## src/rtl/ntt_pkg.sv

```systemverilog
// Shared types and helpers for the iterative NTT engine: FSM state encoding,
// log2(N)-derived width constants and the bit-reversal permutation.
package ntt_pkg;

  // FSM states of the engine
  typedef enum logic [2:0] {
    ST_IDLE    = 3'd0,
    ST_LOAD    = 3'd1,
    ST_COMPUTE = 3'd2,
    ST_DRAIN   = 3'd3,
    ST_UNLOAD  = 3'd4
  } ntt_state_e;

  // Default transform size and coefficient width
  localparam int NTT_N_DEF = 8;
  localparam int NTT_W_DEF = 8;

  // Widths derived from log2(N) for the default size
  localparam int NTT_LOGN_DEF    = $clog2(NTT_N_DEF);
  localparam int NTT_STAGE_W_DEF = (NTT_LOGN_DEF > 1) ? $clog2(NTT_LOGN_DEF) : 1;

  // Number of butterfly stages (also the element index width) for size n
  function automatic int ntt_logn(input int n);
    return $clog2(n);
  endfunction

  // Width of the stage counter for size n (at least one bit)
  function automatic int ntt_stage_w(input int n);
    int logn;
    logn = $clog2(n);
    return (logn > 1) ? $clog2(logn) : 1;
  endfunction

  // Reverse the low nbits of v; upper result bits are zero
  function automatic logic [31:0] bitrev(input logic [31:0] v, input int nbits);
    logic [31:0] r;
    logic [31:0] t;
    r = 32'd0;
    t = v;
    for (int j = 0; j < 32; j++) begin
      r = (j < nbits) ? {r[30:0], t[0]} : r;
      t = (j < nbits) ? (t >> 1) : t;
    end
    return r;
  endfunction

endpackage

```

## src/rtl/ntt_bf_unit.sv

```systemverilog
// Two-stage pipelined modular butterfly: lo = (a + w*b) mod q,
// hi = (a - w*b) mod q. Inputs a and b must already be reduced below q.
module ntt_bf_unit #(
  parameter int W = 8
) (
  input  logic         clk,
  input  logic         rst_n,
  input  logic [W-1:0] a_i,
  input  logic [W-1:0] b_i,
  input  logic [W-1:0] w_i,
  input  logic [W-1:0] q_i,
  output logic [W-1:0] lo_o,
  output logic [W-1:0] hi_o
);

  logic [2*W-1:0] prod_s;
  logic [W-1:0]   pm_s;
  logic [W-1:0]   a_q, pm_q, q_q;
  logic [2*W-1:0] sum_s;
  logic [2*W-1:0] dif_s;
  logic [W-1:0]   lo_d, hi_d;
  logic [W-1:0]   lo_q, hi_q;

  // Stage 1: full-width product of twiddle and b, reduced mod q
  always_comb begin
    prod_s = (2*W)'(w_i) * (2*W)'(b_i);
    pm_s   = W'(prod_s % (2*W)'(q_i));
  end

  // Stage 1 pipeline register
  always_ff @(posedge clk or negedge rst_n) begin
    if (!rst_n) begin
      a_q  <= {W{1'b0}};
      pm_q <= {W{1'b0}};
      q_q  <= {W{1'b0}};
    end else begin
      a_q  <= a_i;
      pm_q <= pm_s;
      q_q  <= q_i;
    end
  end

  // Stage 2: modular add and subtract with single conditional correction
  always_comb begin
    sum_s = (2*W)'(a_q) + (2*W)'(pm_q);
    if (sum_s >= (2*W)'(q_q)) begin
      lo_d = W'(sum_s - (2*W)'(q_q));
    end else begin
      lo_d = W'(sum_s);
    end
    if (a_q >= pm_q) begin
      dif_s = (2*W)'(a_q) - (2*W)'(pm_q);
    end else begin
      dif_s = (2*W)'(a_q) + (2*W)'(q_q) - (2*W)'(pm_q);
    end
    hi_d = W'(dif_s);
  end

  // Stage 2 output register
  always_ff @(posedge clk or negedge rst_n) begin
    if (!rst_n) begin
      lo_q <= {W{1'b0}};
      hi_q <= {W{1'b0}};
    end else begin
      lo_q <= lo_d;
      hi_q <= hi_d;
    end
  end

  assign lo_o = lo_q;
  assign hi_o = hi_q;

endmodule

```

## src/rtl/ntt_iter_engine.sv

```systemverilog
// Iterative in-place radix-2 DIT number-theoretic transform. Coefficients are
// streamed in natural order into a bit-reversed buffer, transformed one
// butterfly per cycle, and streamed back out in natural order.
module ntt_iter_engine
  import ntt_pkg::*;
#(
  parameter int N = NTT_N_DEF,
  parameter int W = NTT_W_DEF
) (
  input  logic                  clk,
  input  logic                  rst_n,
  input  logic [W-1:0]          mod,
  input  logic [N/2-1:0][W-1:0] omegas,
  input  logic [W-1:0]          in_data,
  input  logic                  in_valid,
  output logic                  in_ready,
  output logic [W-1:0]          out_data,
  output logic                  out_valid,
  input  logic                  out_ready,
  output logic                  out_last,
  output logic                  busy
);

  localparam int LOGN = ntt_logn(N);
  localparam int CW   = LOGN;
  localparam int SW   = ntt_stage_w(N);
  localparam int HALF = N / 2;

  ntt_state_e state_q, state_d;

  logic [CW-1:0]          cnt_q, cnt_d;
  logic [SW-1:0]          stage_q, stage_d;
  logic                   drain_q, drain_d;
  logic [W-1:0]           mod_q, mod_d;
  logic [HALF-1:0][W-1:0] omg_q, omg_d;
  logic [W-1:0]           buf_q [N];
  logic [W-1:0]           buf_d [N];
  logic [W-1:0]           out_data_q, out_data_d;
  logic                   out_valid_q, out_valid_d;
  logic                   out_last_q, out_last_d;

  // Butterfly write-back pipeline, aligned with the 2-cycle unit latency
  logic                   v1_q, v2_q;
  logic [CW-1:0]          i1_q, j1_q, i2_q, j2_q;

  logic                   in_ready_s, busy_s;
  logic                   accept_in_s, accept_out_s;
  logic                   issue_s, last_stage_s;
  logic [W-1:0]           q_in_s, red_s;
  logic [CW-1:0]          load_idx_s;
  logic [CW-1:0]          h_s, k_s, i_s, j_s, tw_idx_s;
  logic [W-1:0]           a_s, b_s, w_s;
  logic [W-1:0]           lo_s, hi_s;

  // Handshakes, input reduction and butterfly address generation
  always_comb begin
    accept_in_s  = in_valid && in_ready_s;
    accept_out_s = out_valid_q && out_ready;
    issue_s      = (state_q == ST_COMPUTE);
    last_stage_s = (stage_q == SW'(LOGN - 1));
    // The first beat arrives before the modulus is captured
    q_in_s       = (state_q == ST_IDLE) ? mod : mod_q;
    red_s        = in_data % q_in_s;
    load_idx_s   = CW'(bitrev(32'(cnt_q), LOGN));
    h_s          = CW'(1) << stage_q;
    k_s          = cnt_q & (h_s - CW'(1));
    i_s          = (((cnt_q >> stage_q) << stage_q) << 1) + k_s;
    j_s          = i_s + h_s;
    tw_idx_s     = k_s << (SW'(LOGN - 1) - stage_q);
    a_s          = buf_q[i_s];
    b_s          = buf_q[j_s];
    w_s          = {W{1'b0}};
    for (int t = 0; t < HALF; t++) begin
      w_s = (tw_idx_s == CW'(t)) ? omg_q[t] : w_s;
    end
  end

  ntt_bf_unit #(.W(W)) u_bf (
    .clk  (clk),
    .rst_n(rst_n),
    .a_i  (a_s),
    .b_i  (b_s),
    .w_i  (w_s),
    .q_i  (mod_q),
    .lo_o (lo_s),
    .hi_o (hi_s)
  );

  // Next buffer contents: load writes and butterfly write-back never overlap
  always_comb begin
    for (int t = 0; t < N; t++) begin
      buf_d[t] = buf_q[t];
    end
    if (accept_in_s) begin
      buf_d[load_idx_s] = red_s;
    end else if (v2_q) begin
      buf_d[i2_q] = lo_s;
      buf_d[j2_q] = hi_s;
    end else begin
      buf_d[0] = buf_q[0];
    end
  end

  // State register
  always_ff @(posedge clk or negedge rst_n) begin
    if (!rst_n) begin
      state_q <= ST_IDLE;
    end else begin
      state_q <= state_d;
    end
  end

  // Next-state logic
  always_comb begin
    state_d = state_q;
    case (state_q)
      ST_IDLE: begin
        if (accept_in_s) state_d = ST_LOAD;
        else             state_d = ST_IDLE;
      end
      ST_LOAD: begin
        if (accept_in_s && (cnt_q == CW'(N - 1))) state_d = ST_COMPUTE;
        else                                      state_d = ST_LOAD;
      end
      ST_COMPUTE: begin
        if (cnt_q == CW'(HALF - 1)) state_d = ST_DRAIN;
        else                        state_d = ST_COMPUTE;
      end
      ST_DRAIN: begin
        if (drain_q && last_stage_s) state_d = ST_UNLOAD;
        else if (drain_q)            state_d = ST_COMPUTE;
        else                         state_d = ST_DRAIN;
      end
      ST_UNLOAD: begin
        if (accept_out_s && out_last_q) state_d = ST_IDLE;
        else                            state_d = ST_UNLOAD;
      end
      default: state_d = ST_IDLE;
    endcase
  end

  // State-decoded outputs
  always_comb begin
    in_ready_s = (state_q == ST_IDLE) || (state_q == ST_LOAD);
    busy_s     = (state_q != ST_IDLE);
  end

  // Counters, operand capture and registered output stream
  always_comb begin
    cnt_d       = cnt_q;
    stage_d     = stage_q;
    drain_d     = drain_q;
    mod_d       = mod_q;
    omg_d       = omg_q;
    out_data_d  = out_data_q;
    out_valid_d = out_valid_q;
    out_last_d  = out_last_q;
    case (state_q)
      ST_IDLE: begin
        stage_d = SW'(0);
        drain_d = 1'b0;
        if (accept_in_s) begin
          mod_d = mod;
          omg_d = omegas;
          cnt_d = CW'(1);
        end else begin
          cnt_d = CW'(0);
        end
      end
      ST_LOAD: begin
        if (accept_in_s && (cnt_q == CW'(N - 1))) cnt_d = CW'(0);
        else if (accept_in_s)                     cnt_d = cnt_q + CW'(1);
        else                                      cnt_d = cnt_q;
      end
      ST_COMPUTE: begin
        if (cnt_q == CW'(HALF - 1)) begin
          cnt_d   = CW'(0);
          drain_d = 1'b0;
        end else begin
          cnt_d = cnt_q + CW'(1);
        end
      end
      ST_DRAIN: begin
        if (drain_q && last_stage_s) begin
          drain_d     = 1'b0;
          stage_d     = SW'(0);
          cnt_d       = CW'(0);
          out_valid_d = 1'b1;
          // buf_d forwards a write landing on this same edge
          out_data_d  = buf_d[0];
          out_last_d  = 1'b0;
        end else if (drain_q) begin
          drain_d = 1'b0;
          stage_d = stage_q + SW'(1);
        end else begin
          drain_d = 1'b1;
        end
      end
      ST_UNLOAD: begin
        if (accept_out_s && out_last_q) begin
          out_valid_d = 1'b0;
          out_last_d  = 1'b0;
          cnt_d       = CW'(0);
        end else if (accept_out_s) begin
          cnt_d      = cnt_q + CW'(1);
          out_data_d = buf_q[cnt_q + CW'(1)];
          out_last_d = ((cnt_q + CW'(1)) == CW'(N - 1));
        end else begin
          cnt_d = cnt_q;
        end
      end
      default: begin
        cnt_d       = CW'(0);
        out_valid_d = 1'b0;
        out_last_d  = 1'b0;
      end
    endcase
  end

  // Datapath registers
  always_ff @(posedge clk or negedge rst_n) begin
    if (!rst_n) begin
      cnt_q       <= CW'(0);
      stage_q     <= SW'(0);
      drain_q     <= 1'b0;
      mod_q       <= {W{1'b0}};
      omg_q       <= {(HALF*W){1'b0}};
      out_data_q  <= {W{1'b0}};
      out_valid_q <= 1'b0;
      out_last_q  <= 1'b0;
    end else begin
      cnt_q       <= cnt_d;
      stage_q     <= stage_d;
      drain_q     <= drain_d;
      mod_q       <= mod_d;
      omg_q       <= omg_d;
      out_data_q  <= out_data_d;
      out_valid_q <= out_valid_d;
      out_last_q  <= out_last_d;
    end
  end

  // Write-back index pipeline; reset drops any butterfly in flight
  always_ff @(posedge clk or negedge rst_n) begin
    if (!rst_n) begin
      v1_q <= 1'b0;
      v2_q <= 1'b0;
      i1_q <= CW'(0);
      j1_q <= CW'(0);
      i2_q <= CW'(0);
      j2_q <= CW'(0);
    end else begin
      v1_q <= issue_s;
      v2_q <= v1_q;
      i1_q <= i_s;
      j1_q <= j_s;
      i2_q <= i1_q;
      j2_q <= j1_q;
    end
  end

  // Coefficient buffer; contents are fully rewritten by every load
  always_ff @(posedge clk) begin
    for (int t = 0; t < N; t++) begin
      buf_q[t] <= buf_d[t];
    end
  end

  assign in_ready  = in_ready_s;
  assign busy      = busy_s;
  assign out_data  = out_data_q;
  assign out_valid = out_valid_q;
  assign out_last  = out_last_q;

endmodule

```

## config.mk

```make
export PLATFORM = ihp-sg13g2
export DESIGN_NAME = ntt_iter_engine
export DESIGN_NICKNAME = d
export VERILOG_FILES = /design/src/rtl/ntt_pkg.sv /design/src/rtl/ntt_bf_unit.sv /design/src/rtl/ntt_iter_engine.sv
export SDC_FILE = /design/constraint.sdc
export NUM_CORES = 1
export LEC_CHECK = 0
export BUFFER_PORTS_ARGS = -buffer_cell sg13g2_buf_2
export CAP_MARGIN = 20
export CORE_MARGIN = 17
export CORE_UTILIZATION = 45
export DETAILED_ROUTE_END_ITERATION = 6
export GPL_TIMING_DRIVEN = 0
export HOLD_SLACK_MARGIN = 0.08
export PLACE_DENSITY_LB_ADDON = 0.1
export SYNTH_ARGS = -nofsm -noshare
export SYNTH_HDL_FRONTEND = slang
export SYNTH_SLANG_ARGS = --single-unit
export TNS_END_PERCENT = 50
```

## constraint.sdc

```tcl
create_clock -name clk -period 21.6 [get_ports clk]
set_input_delay 0 -clock clk [delete_from_list [all_inputs] [get_ports clk]]
set_output_delay 0 -clock clk [all_outputs]
set_load 0.03 [all_outputs]
```

==> impl_metrics.csv, run 1 <==
group,metric,value,unit
status,status,"complete, but fails checks",
status,violations,"fanout limit",
logic_synthesis,synth_top_area_share,18.5,%
timing,layout_min_cycle_time,20.26,ns
cells_and_area,multi_input_area,31400,um^2
placement,placed_area,49300,um^2
floorplanning,coreArea,102000,um^2
grt,grt_pass1_vias,26600,
placement,portBuffers,60,
cells_and_area,fin_nets,4167,
logic_synthesis,synthCells,3684,
logic_synthesis,syn_area,46900,um^2
detailed_routing,first_pass_iters,7,
floorplanning,n_tap_cell,0,
placement,routabilityCongestion,0.527,
cells_and_area,syn_to_final_growth,11.9,%
timing,slew_headroom,72.5,%
floorplanning,die_x,357,um
setup_path,crit_path_top_delay_cell,"xnor2_1",
logic_synthesis,synth.area.top_cells,"dfrbpq_1 19%, o21ai_1 7.8%, xnor2_1 7.0%, nand2_1 5.7%, mux2_1 5.7%",
timing,worst_pin_slew,0.690,ns
setup_path,worstSetupEndpointType,"register",
timing,tns,0,ns
timing,fin_hold_ws,0.118,ns
cells_and_area,drive_gt1_share,12.1,%
floorplanning,rows,84,
setup_path,critPathArrivalTime,20.32,ns
detailed_routing,ant_nets,0,
setup_path,cp.required,21.66,ns
cells_and_area,regArea,8670,um^2
setup_path,critical_path_class,"reg2reg",
cells_and_area,fill_cells,6182,
detailed_routing,drtIter0Drc,1890,
setup_path,reg2reg_depth,153,
detailed_routing,wl_metal4,6.52,mm
logic_synthesis,synth_common_cells,"404 x o21ai_1, 370 x nand2_1, 273 x nor2_1",
timing,fmax,0.0494,GHz
timing,rsz0062_at_grt,"no",
logic_synthesis,yosysWarnings,1,
setup_path,rr_endpoint,"u_bf.pm_q[5]",
logic_synthesis,synth_ff_type,"dfrbpq_1",
timing,setup_viol,0,
setup_path,r2r_start,"cnt_q[0]",
placement,dp_cells,4010,
setup_path,crit_family,"compound AO/OA/AOI/OAI gates",
setup_path,cp_num_cells,153,
cells_and_area,final_cells,4129,
logic_synthesis,synth.distinct_cells,49,
clock_network,cts_tree,"built",
hold_path,hp-class,"in2reg",
clock_network,cts.htree.levels,5,
floorplanning,start_util,45.8,%
grt,grt_max_degree,17,
detailed_routing,viasPerCell,6.60,
detailed_routing,metal2Wirelength,58.4,mm
clock_network,cts_root_buf,"buf_16",
detailed_routing,wl_metal3,62.0,mm
timing,finClkSkew,0.0119,ns
hold_path,holdPathEnd,"state_q[0]",
timing,period_share,93.8,%
timing,drv_slew,0,
clock_network,path_clk_slew,0.02,ns
detailed_routing,dr_total_vias,27300,
grt,grt_usage,12.7,%
logic_synthesis,synth.largest_area_cell,"dfrbpq_1",
logic_synthesis,postSynthAreaPerCell,12.7,um^2
clock_network,cts_made_buffers,49,
hold_path,min_delay_path_depth,5,
clock_network,clk_path_buf_depth,3,
clock_network,numClockSinks,177,
setup_path,worst-path-buf-inv,50,
clock_network,clock_latency,0.30,ns
floorplanning,io_pins,64,
setup_path,cp_slowest_stage_delay,0.31,ns
setup_path,critPathLaunchType,"register",
grt,grt_pass1_wl,189,mm
logic_synthesis,synth_most_common_cell,"o21ai_1",
grt,grt-ovfl-total,0,
placement,dp_hpwl,105,mm
job,cap_viol_max_count,0,
timing,finalHoldViolCount,0,
logic_synthesis,synth_seq_cells,177,
detailed_routing,drc,0,
floorplanning,die_h,357,um
timing,drv_fanout,1,
logic_synthesis,seq_area_frac_synth,18.5,%
floorplanning,die_area,127000,um^2
setup_path,cp_max_fo,8,
detailed_routing,wl,127,mm
setup_path,regToRegSetupSlack,1.34,ns
hold_path,min_from,"in_valid",
grt,grt_antenna_before_repair,5,
detailed_routing,routedWlPerCell,30.8,um
cells_and_area,fin_area,52400,um^2
per-stage QoR:
step	setup WS [ns]	utilization, %
2_1_floorplan	5.83	-
3_3_place_gp	3.26	46.8
3_5_place_dp	1.38	48.2
4_1_cts	1.26	51.2
5_1_grt	0.0119	51.2
6_report	1.34	51.3
registers in the layout (all words and copies together), names as in the netlist, 8 cells and up:
name,flops
buf_q,64
omg_q,32
mod_q,8
out_data,8
u_bf.a_q,8
u_bf.hi_o,8
u_bf.lo_o,8
u_bf.pm_q,8
u_bf.q_q,8
tightest hold or removal path: cells and delay by family:
family	cells	cell delay, ns
buf+inv	1	0.10
simple gates	2	0.17
compound gates	2	0.10
cells by family (layout without fill, tap and decap cells):
| family | count (synthesis) | after routing | synth area share [%] |
|---|---|---|---|
| simple gates | 1412 | 1412 | 26.8 |
| compound gates | 1003 | 1003 | 21.9 |
| buf+inv | 589 | 970 | 14.4 |
| xor+xnor | 317 | 317 | 9.82 |
| mux | 185 | 185 | 8.55 |
| flops | 177 | 177 | 18.5 |
| other cells | 1 | 65 | 0.0155 |
cell usage in the layout (no fill, tap or decap), types with 89 or more instances in the layout:
cell,Yosys,final
a21o_1,90,90
a21oi_1,255,255
a22oi_1,153,153
buf_1,239,452
buf_2,41,104
buf_4,89,89
dfrbpq_1,177,177
inv_1,103,118
mux2_1,147,147
nand2_1,370,370
nand2b_1,105,105
nand3_1,106,106
nor2_1,273,273
nor3_1,98,98
o21ai_1,404,404
xnor2_1,226,226
xor2_1,91,91
worst max-delay path by stage:
stage	slack, ns	endpoint	from
3_3_place_gp	3.26	u_bf.pm_q[5]	stage_q[1]
3_5_place_dp	1.38	u_bf.pm_q[5]	cnt_q[0]
5_1_grt	0.01	u_bf.pm_q[5]	cnt_q[0]
6_report	1.34	u_bf.pm_q[5]	cnt_q[0]
4_1_cts	1.26	u_bf.pm_q[5]	cnt_q[0]
2_1_floorplan	5.83	u_bf.pm_q[6]	stage_q[1]
metal layers:
layer | share of wire [%] | GRT usage [%] | vias to the layer above
Metal2 | 46 | 28.4 | 12700
Metal5 | 0.18 | 0 | -
Metal4 | 5.1 | 0.401 | 25
Metal3 | 49 | 22.6 | 870
Metal1 | - | - | 13600
area by class of cell:
| class | instances | share of cell area [%] |
|---|---|---|
| clock buffer | 49 | 4.24 |
| multi-input combinational | 2917 | 60.0 |
| antenna | 1 | 0.0104 |
| buffer | 468 | 11.5 |
| sequential | 177 | 16.5 |
| tie | 64 | 0.886 |
| inverter | 121 | 1.39 |
| timing repair buffer | 317 | 5.32 |
| clock inverter | 15 | 0.156 |
timing repair:
item / in CTS / in global routing
setup buffers: 0 / 13
hold buffers: 41 / 0
hold endpoints to repair: 43 / 0
endpoints found under the setup margin: 0 / 8
resized for setup: 0 / 3
Power of run 1 is left out: the tool's default activity adds up to more than one toggle a clock period on the data nets, which glitch-free logic cannot reach.
==> inputs of run 2 (changes only) <==
==> constraint.sdc (replaced) <==
create_clock -name clk -period 21.6 [get_ports clk]
set_input_delay 1.08 -clock clk [delete_from_list [all_inputs] [get_ports clk]]
set_output_delay 1.08 -clock clk [all_outputs]
set_load 0.03 [all_outputs]
==> run 2 against run 1 <==
Effect of this change:
- the run still ends with fanout limit unresolved
- maximum frequency is 0.23% higher
- hold slack better by 0.071 ns
- register-to-register slack better by 0.05 ns
- core utilization is 0.65 points lower
- largest cell class unchanged
- via count is 0.62% lower
- cell area is 1.3% lower
==> impl_metrics.csv, run 2 (synthesis results as in run 1) <==
group,metric,value,unit
status,status,"complete, but fails checks",
status,violations,"fanout limit",
timing,finClkSkew,0.0126,ns
detailed_routing,viasPerCell,6.63,
floorplanning,io_pins,64,
timing,finalHoldViolCount,0,
timing,drv_fanout,1,
grt,grt_usage,12.7,%
floorplanning,rows,84,
grt,grt-ovfl-total,0,
timing,fmax,0.0495,GHz
floorplanning,coreArea,102000,um^2
detailed_routing,dr_total_vias,27100,
floorplanning,start_util,45.8,%
clock_network,clock_latency,0.30,ns
placement,routabilityCongestion,0.527,
hold_path,hp-class,"reg2reg",
detailed_routing,routedWlPerCell,31.0,um
clock_network,path_clk_slew,0.02,ns
floorplanning,die_area,127000,um^2
setup_path,worstSetupEndpointType,"register",
grt,grt_pass1_vias,26400,
cells_and_area,largest_reg_flops,64,
clock_network,cts_made_buffers,49,
placement,portBuffers,60,
cells_and_area,layout_commonest_cell,"buf_1",
timing,drv_slew,0,
setup_path,cpMostUsedCell,"buf_4",
setup_path,critPathLaunchType,"register",
floorplanning,die_x,357,um
setup_path,cp.required,21.68,ns
timing,setup_viol,0,
clock_network,cts.htree.levels,5,
grt,grt_antenna_before_repair,5,
cells_and_area,syn_to_final_growth,10.4,%
clock_network,numClockSinks,177,
timing,tns,0,ns
clock_network,hold_buffers,0,
detailed_routing,ant_nets,0,
detailed_routing,wl,127,mm
detailed_routing,first_pass_iters,5,
clock_network,cts_root_buf,"buf_16",
timing,slew_headroom,73.0,%
grt,grt_pass1_wl,188,mm
setup_path,cp_max_fo,8,
cells_and_area,reg.largest.list,"buf_q (64), omg_q (32)",
setup_path,critPathArrivalTime,20.29,ns
timing,worst_pin_slew,0.677,ns
timing,period_share,93.6,%
cells_and_area,final_cell_mix,"452 x buf_1, 404 x o21ai_1, 370 x nand2_1, 273 x nor2_1, 255 x a21oi_1",
setup_path,critical_path_class,"reg2reg",
placement,dp_cells,4010,
cells_and_area,fill_cells,6241,
job,cap_viol_max_count,0,
setup_path,cp_slowest_stage_delay,0.29,ns
cells_and_area,drive_gt1_share,12.2,%
detailed_routing,drc,0,
timing,rsz0062_at_grt,"no",
cells_and_area,top_register,"buf_q",
clock_network,clk_path_buf_depth,3,
timing,layout_min_cycle_time,20.22,ns
cells_and_area,fin_nets,4126,
detailed_routing,drtIter0Drc,1878,
placement,dp_hpwl,105,mm
floorplanning,die_h,357,um
cells_and_area,final_cells,4088,
floorplanning,n_tap_cell,0,
clock_network,cts_tree,"built",
setup_path,crit_path_top_delay_cell,"xnor2_1",
grt,grt_max_degree,17,
[run 2: worst max-delay path, delay by kind of cell, from the launching register on]
family / cells / cell delay (ns)
compound gates: 58 / 7.54
flops: 1 / 0.18
mux: 5 / 0.91
simple gates: 34 / 4.27
buf+inv: 51 / 6.04
xor+xnor: 6 / 1.07
[run 2: final timing paths]
path | start | endpoint | slack (ns) | cells after the start
min in group asynchronous | rst_n | out_data[6] | 1.23 | 2
min reg2reg | j1_q[0] | j2_q[0] | 0.19 | 0
max | cnt_q[0] | u_bf.pm_q[6] | 1.38 | 154
min | j1_q[0] | j2_q[0] | 0.19 | 0
max in group asynchronous | rst_n | u_bf.a_q[6] | 19.77 | 4
max reg2reg | cnt_q[0] | u_bf.pm_q[6] | 1.38 | 154
[run 2: layout make-up]
cell class | count | area [um^2] | share of cell area, %
timing repair buffer | 276 | 2120 | 4.09
sequential | 177 | 8670 | 16.8
tie | 64 | 464 | 0.898
inverter | 121 | 728 | 1.41
buffer | 468 | 6020 | 11.6
multi-input combinational | 2917 | 31400 | 60.8
clock inverter | 15 | 81.6 | 0.158
antenna | 1 | 5.44 | 0.0105
clock buffer | 49 | 2220 | 4.30
[run 2: metal layers]
metal	vias to the layer above	global-route usage [%]	wire length (um)
Metal1	13500	-	-
Metal2	12600	28.2	58000
Metal3	944	22.6	61800
Metal4	21	0.395	6790
Metal5	-	0	199
[run 2: through the flow]
| step | setup slack (ns) | utilization [%] | cell area (um^2) | hold slack [ns] |
|---|---|---|---|---|
| global route | 0.0119 | 50.6 | 51700 | 0.193 |
| CTS | 1.26 | 50.5 | 51600 | 0.188 |
| floorplan | 5.83 | - | 47300 | 0.184 |
| finish | 1.38 | 50.6 | 51700 | 0.188 |
| global placement | 3.26 | 46.8 | 47900 | 0.184 |
| detailed placement | 1.38 | 48.2 | 49300 | 0.184 |
[run 2: repair_timing]
action / in CTS / in global routing
setup endpoints to repair: 0 / 8
setup buffers: 0 / 13
gates resized for setup: 0 / 3
Power of run 2 is left out for the same reason.
==> inputs of run 3 (changes only) <==
--- a/config.mk
+++ b/config.mk
@@ -15,2 +15,3 @@
 export PLACE_DENSITY_LB_ADDON = 0.1
+export RECOVER_POWER = 50
 export SYNTH_ARGS = -nofsm -noshare
==> constraint.sdc (replaced) <==
create_clock -name clk -period 21.6 [get_ports clk]
set_input_delay 2.16 -clock clk [delete_from_list [all_inputs] [get_ports clk]]
set_output_delay 2.16 -clock clk [all_outputs]
set_load 0.03 [all_outputs]
==> run 3 against run 2 <==
Effect of this change:
- die area unchanged
- sequential share of layout area about the same
- hold slack about the same
- register-to-register slack improved by 0.03 ns
- via count decreased by 0.37%
- critical path type unchanged
- cell area decreased by 0.19%
- global-route usage unchanged
- setup slack improved by 0.030 ns
- the flow still finishes with violations (fanout limit)
- largest cell class unchanged
- wire length about the same
- core utilization decreased by 0.098 points
- final cell count about the same
==> impl_metrics.csv, run 3 (synthesis results as in run 1) <==
group,metric,value,unit
detailed_routing,routedWlPerCell,31.0,um
placement,portBuffers,60,
setup_path,crit_path_top_delay_cell,"xnor2_1",
detailed_routing,ant_nets,0,
detailed_routing,wl_metal3,61.9,mm
placement,dp_cells,4010,
setup_path,cp_slowest_stage_delay,0.30,ns
cells_and_area,reg.largest.list,"buf_q (64), omg_q (32)",
clock_network,cts_root_buf,"buf_16",
timing,setup_viol,0,
detailed_routing,dr_total_vias,27000,
cells_and_area,syn_to_final_growth,10.2,%
status,violations,"fanout limit",
grt,grt_usage,12.7,%
clock_network,cts.htree.levels,5,
floorplanning,io_pins,64,
detailed_routing,drtIter0Drc,1929,
grt,grt-ovfl-total,0,
cells_and_area,layout_commonest_cell,"buf_1",
cells_and_area,final_cells,4087,
timing,finClkSkew,0.0133,ns
clock_network,cts_tree,"built",
timing,worst_pin_slew,0.749,ns
job,cap_viol_max_count,0,
cells_and_area,final_cell_mix,"466 x buf_1, 404 x o21ai_1, 370 x nand2_1, 274 x nor2_1, 255 x a21oi_1",
timing,finalHoldViolCount,0,
placement,routabilityCongestion,0.527,
timing,fmax,0.0495,GHz
floorplanning,start_util,45.8,%
detailed_routing,wl,127,mm
clock_network,cts_made_buffers,49,
grt,grt_pass1_wl,188,mm
timing,tns,0,ns
floorplanning,die_area,127000,um^2
grt,grt_max_degree,17,
cells_and_area,num_antenna_cells,0,
clock_network,clk_path_buf_depth,3,
cells_and_area,largest_reg_flops,64,
setup_path,cpMostUsedCell,"o21ai_1",
timing,period_share,93.5,%
status,status,"complete, but fails checks",
timing,drv_fanout,1,
grt,grt_antenna_before_repair,5,
floorplanning,die_h,357,um
timing,fin_hold_ws,0.189,ns
clock_network,numClockSinks,177,
timing,layout_min_cycle_time,20.19,ns
setup_path,worstSetupEndpointType,"register",
timing,slew_headroom,70.1,%
grt,grt_pass1_vias,26400,
setup_path,regToRegSetupSlack,1.41,ns
detailed_routing,metal2Wirelength,58.1,mm
detailed_routing,first_pass_iters,4,
timing,rsz0062_at_grt,"no",
cells_and_area,fin_nets,4126,
placement,dp_hpwl,105,mm
detailed_routing,wl_metal4,6.57,mm
hold_path,hp-class,"reg2reg",
detailed_routing,viasPerCell,6.60,
cells_and_area,drive_gt1_share,11.8,%
cells_and_area,top_register,"buf_q",
setup_path,critical_path_class,"reg2reg",
setup_path,cp.required,21.68,ns
floorplanning,coreArea,102000,um^2
floorplanning,n_tap_cell,0,
floorplanning,die_x,357,um
timing,drv_slew,0,
cells_and_area,post-route-util,50.5,%
clock_network,path_clk_slew,0.02,ns
floorplanning,rows,84,
setup_path,critPathLaunchType,"register",
detailed_routing,drc,0,
setup_path,critPathArrivalTime,20.27,ns
clock_network,clock_latency,0.30,ns
setup_path,cp_max_fo,8,
run 3: changes by cell type in the layout (fill, tap and decap cells not counted):
cell / previous run / this run
nor2_1: 273 / 274
dlygate4sd3_1: 0 / 1
nor2_2: 16 / 15
buf_16: 62 / 60
buf_1: 452 / 466
buf_2: 104 / 91
antennanp: 1 / 0
run 3: final cells by class:
| class | instances | area (um^2) |
|---|---|---|
| Inverter | 121 | 728 |
| Buffer | 468 | 5950 |
| Clock inverter | 15 | 81.6 |
| Clock buffer | 49 | 2220 |
| Timing Repair Buffer | 276 | 2100 |
| Sequential cell | 177 | 8670 |
| Fill cell | 6254 | 50600 |
| Multi-Input combinational cell | 2917 | 31400 |
| Tie cell | 64 | 464 |
run 3: critical path: cells and delay by family (launching register included):
| kind | cells | cell delay (ns) |
|---|---|---|
| simple gates | 34 | 4.35 |
| xor+xnor | 8 | 1.58 |
| flops | 1 | 0.18 |
| compound gates | 56 | 7.13 |
| mux | 4 | 0.77 |
| buf+inv | 50 | 5.91 |
run 3: what timing repair did:
item,CTS,global route
endpoints found under the hold margin,0,0
resized for setup,0,3
hold buffers,0,0
endpoints found under the setup margin,0,8
setup buffers,0,13
run 3: metal layers:
metal   vias to the layer above  GRT usage (%)  share of wire (%)
Metal1                    13500              -                  -
Metal4                       15          0.395                5.2
Metal3                      866           22.6                 49
Metal2                    12600           28.2                 46
Metal5                        -              0               0.11
run 3: path summary, 6_finish.rpt:
path	from	end	cells after the start
min in group asynchronous	rst_n	out_data[6]	2
setup / recovery	cnt_q[0]	u_bf.pm_q[6]	152
max in group asynchronous	rst_n	u_bf.a_q[6]	4
hold reg to reg	j1_q[0]	j2_q[0]	0
setup reg to reg	cnt_q[0]	u_bf.pm_q[6]	152
hold / removal	j1_q[0]	j2_q[0]	0
run 3: per-stage QoR:
stage | area (um^2) | setup WS, ns
final | 51600 | 1.41
after global routing | 51600 | 0.00171
after CTS | 51600 | 1.26
after detailed placement | 49300 | 1.38
after global placement | 47900 | 3.26
after floorplan | 47300 | 5.83
Power of run 3 is left out for the same reason.
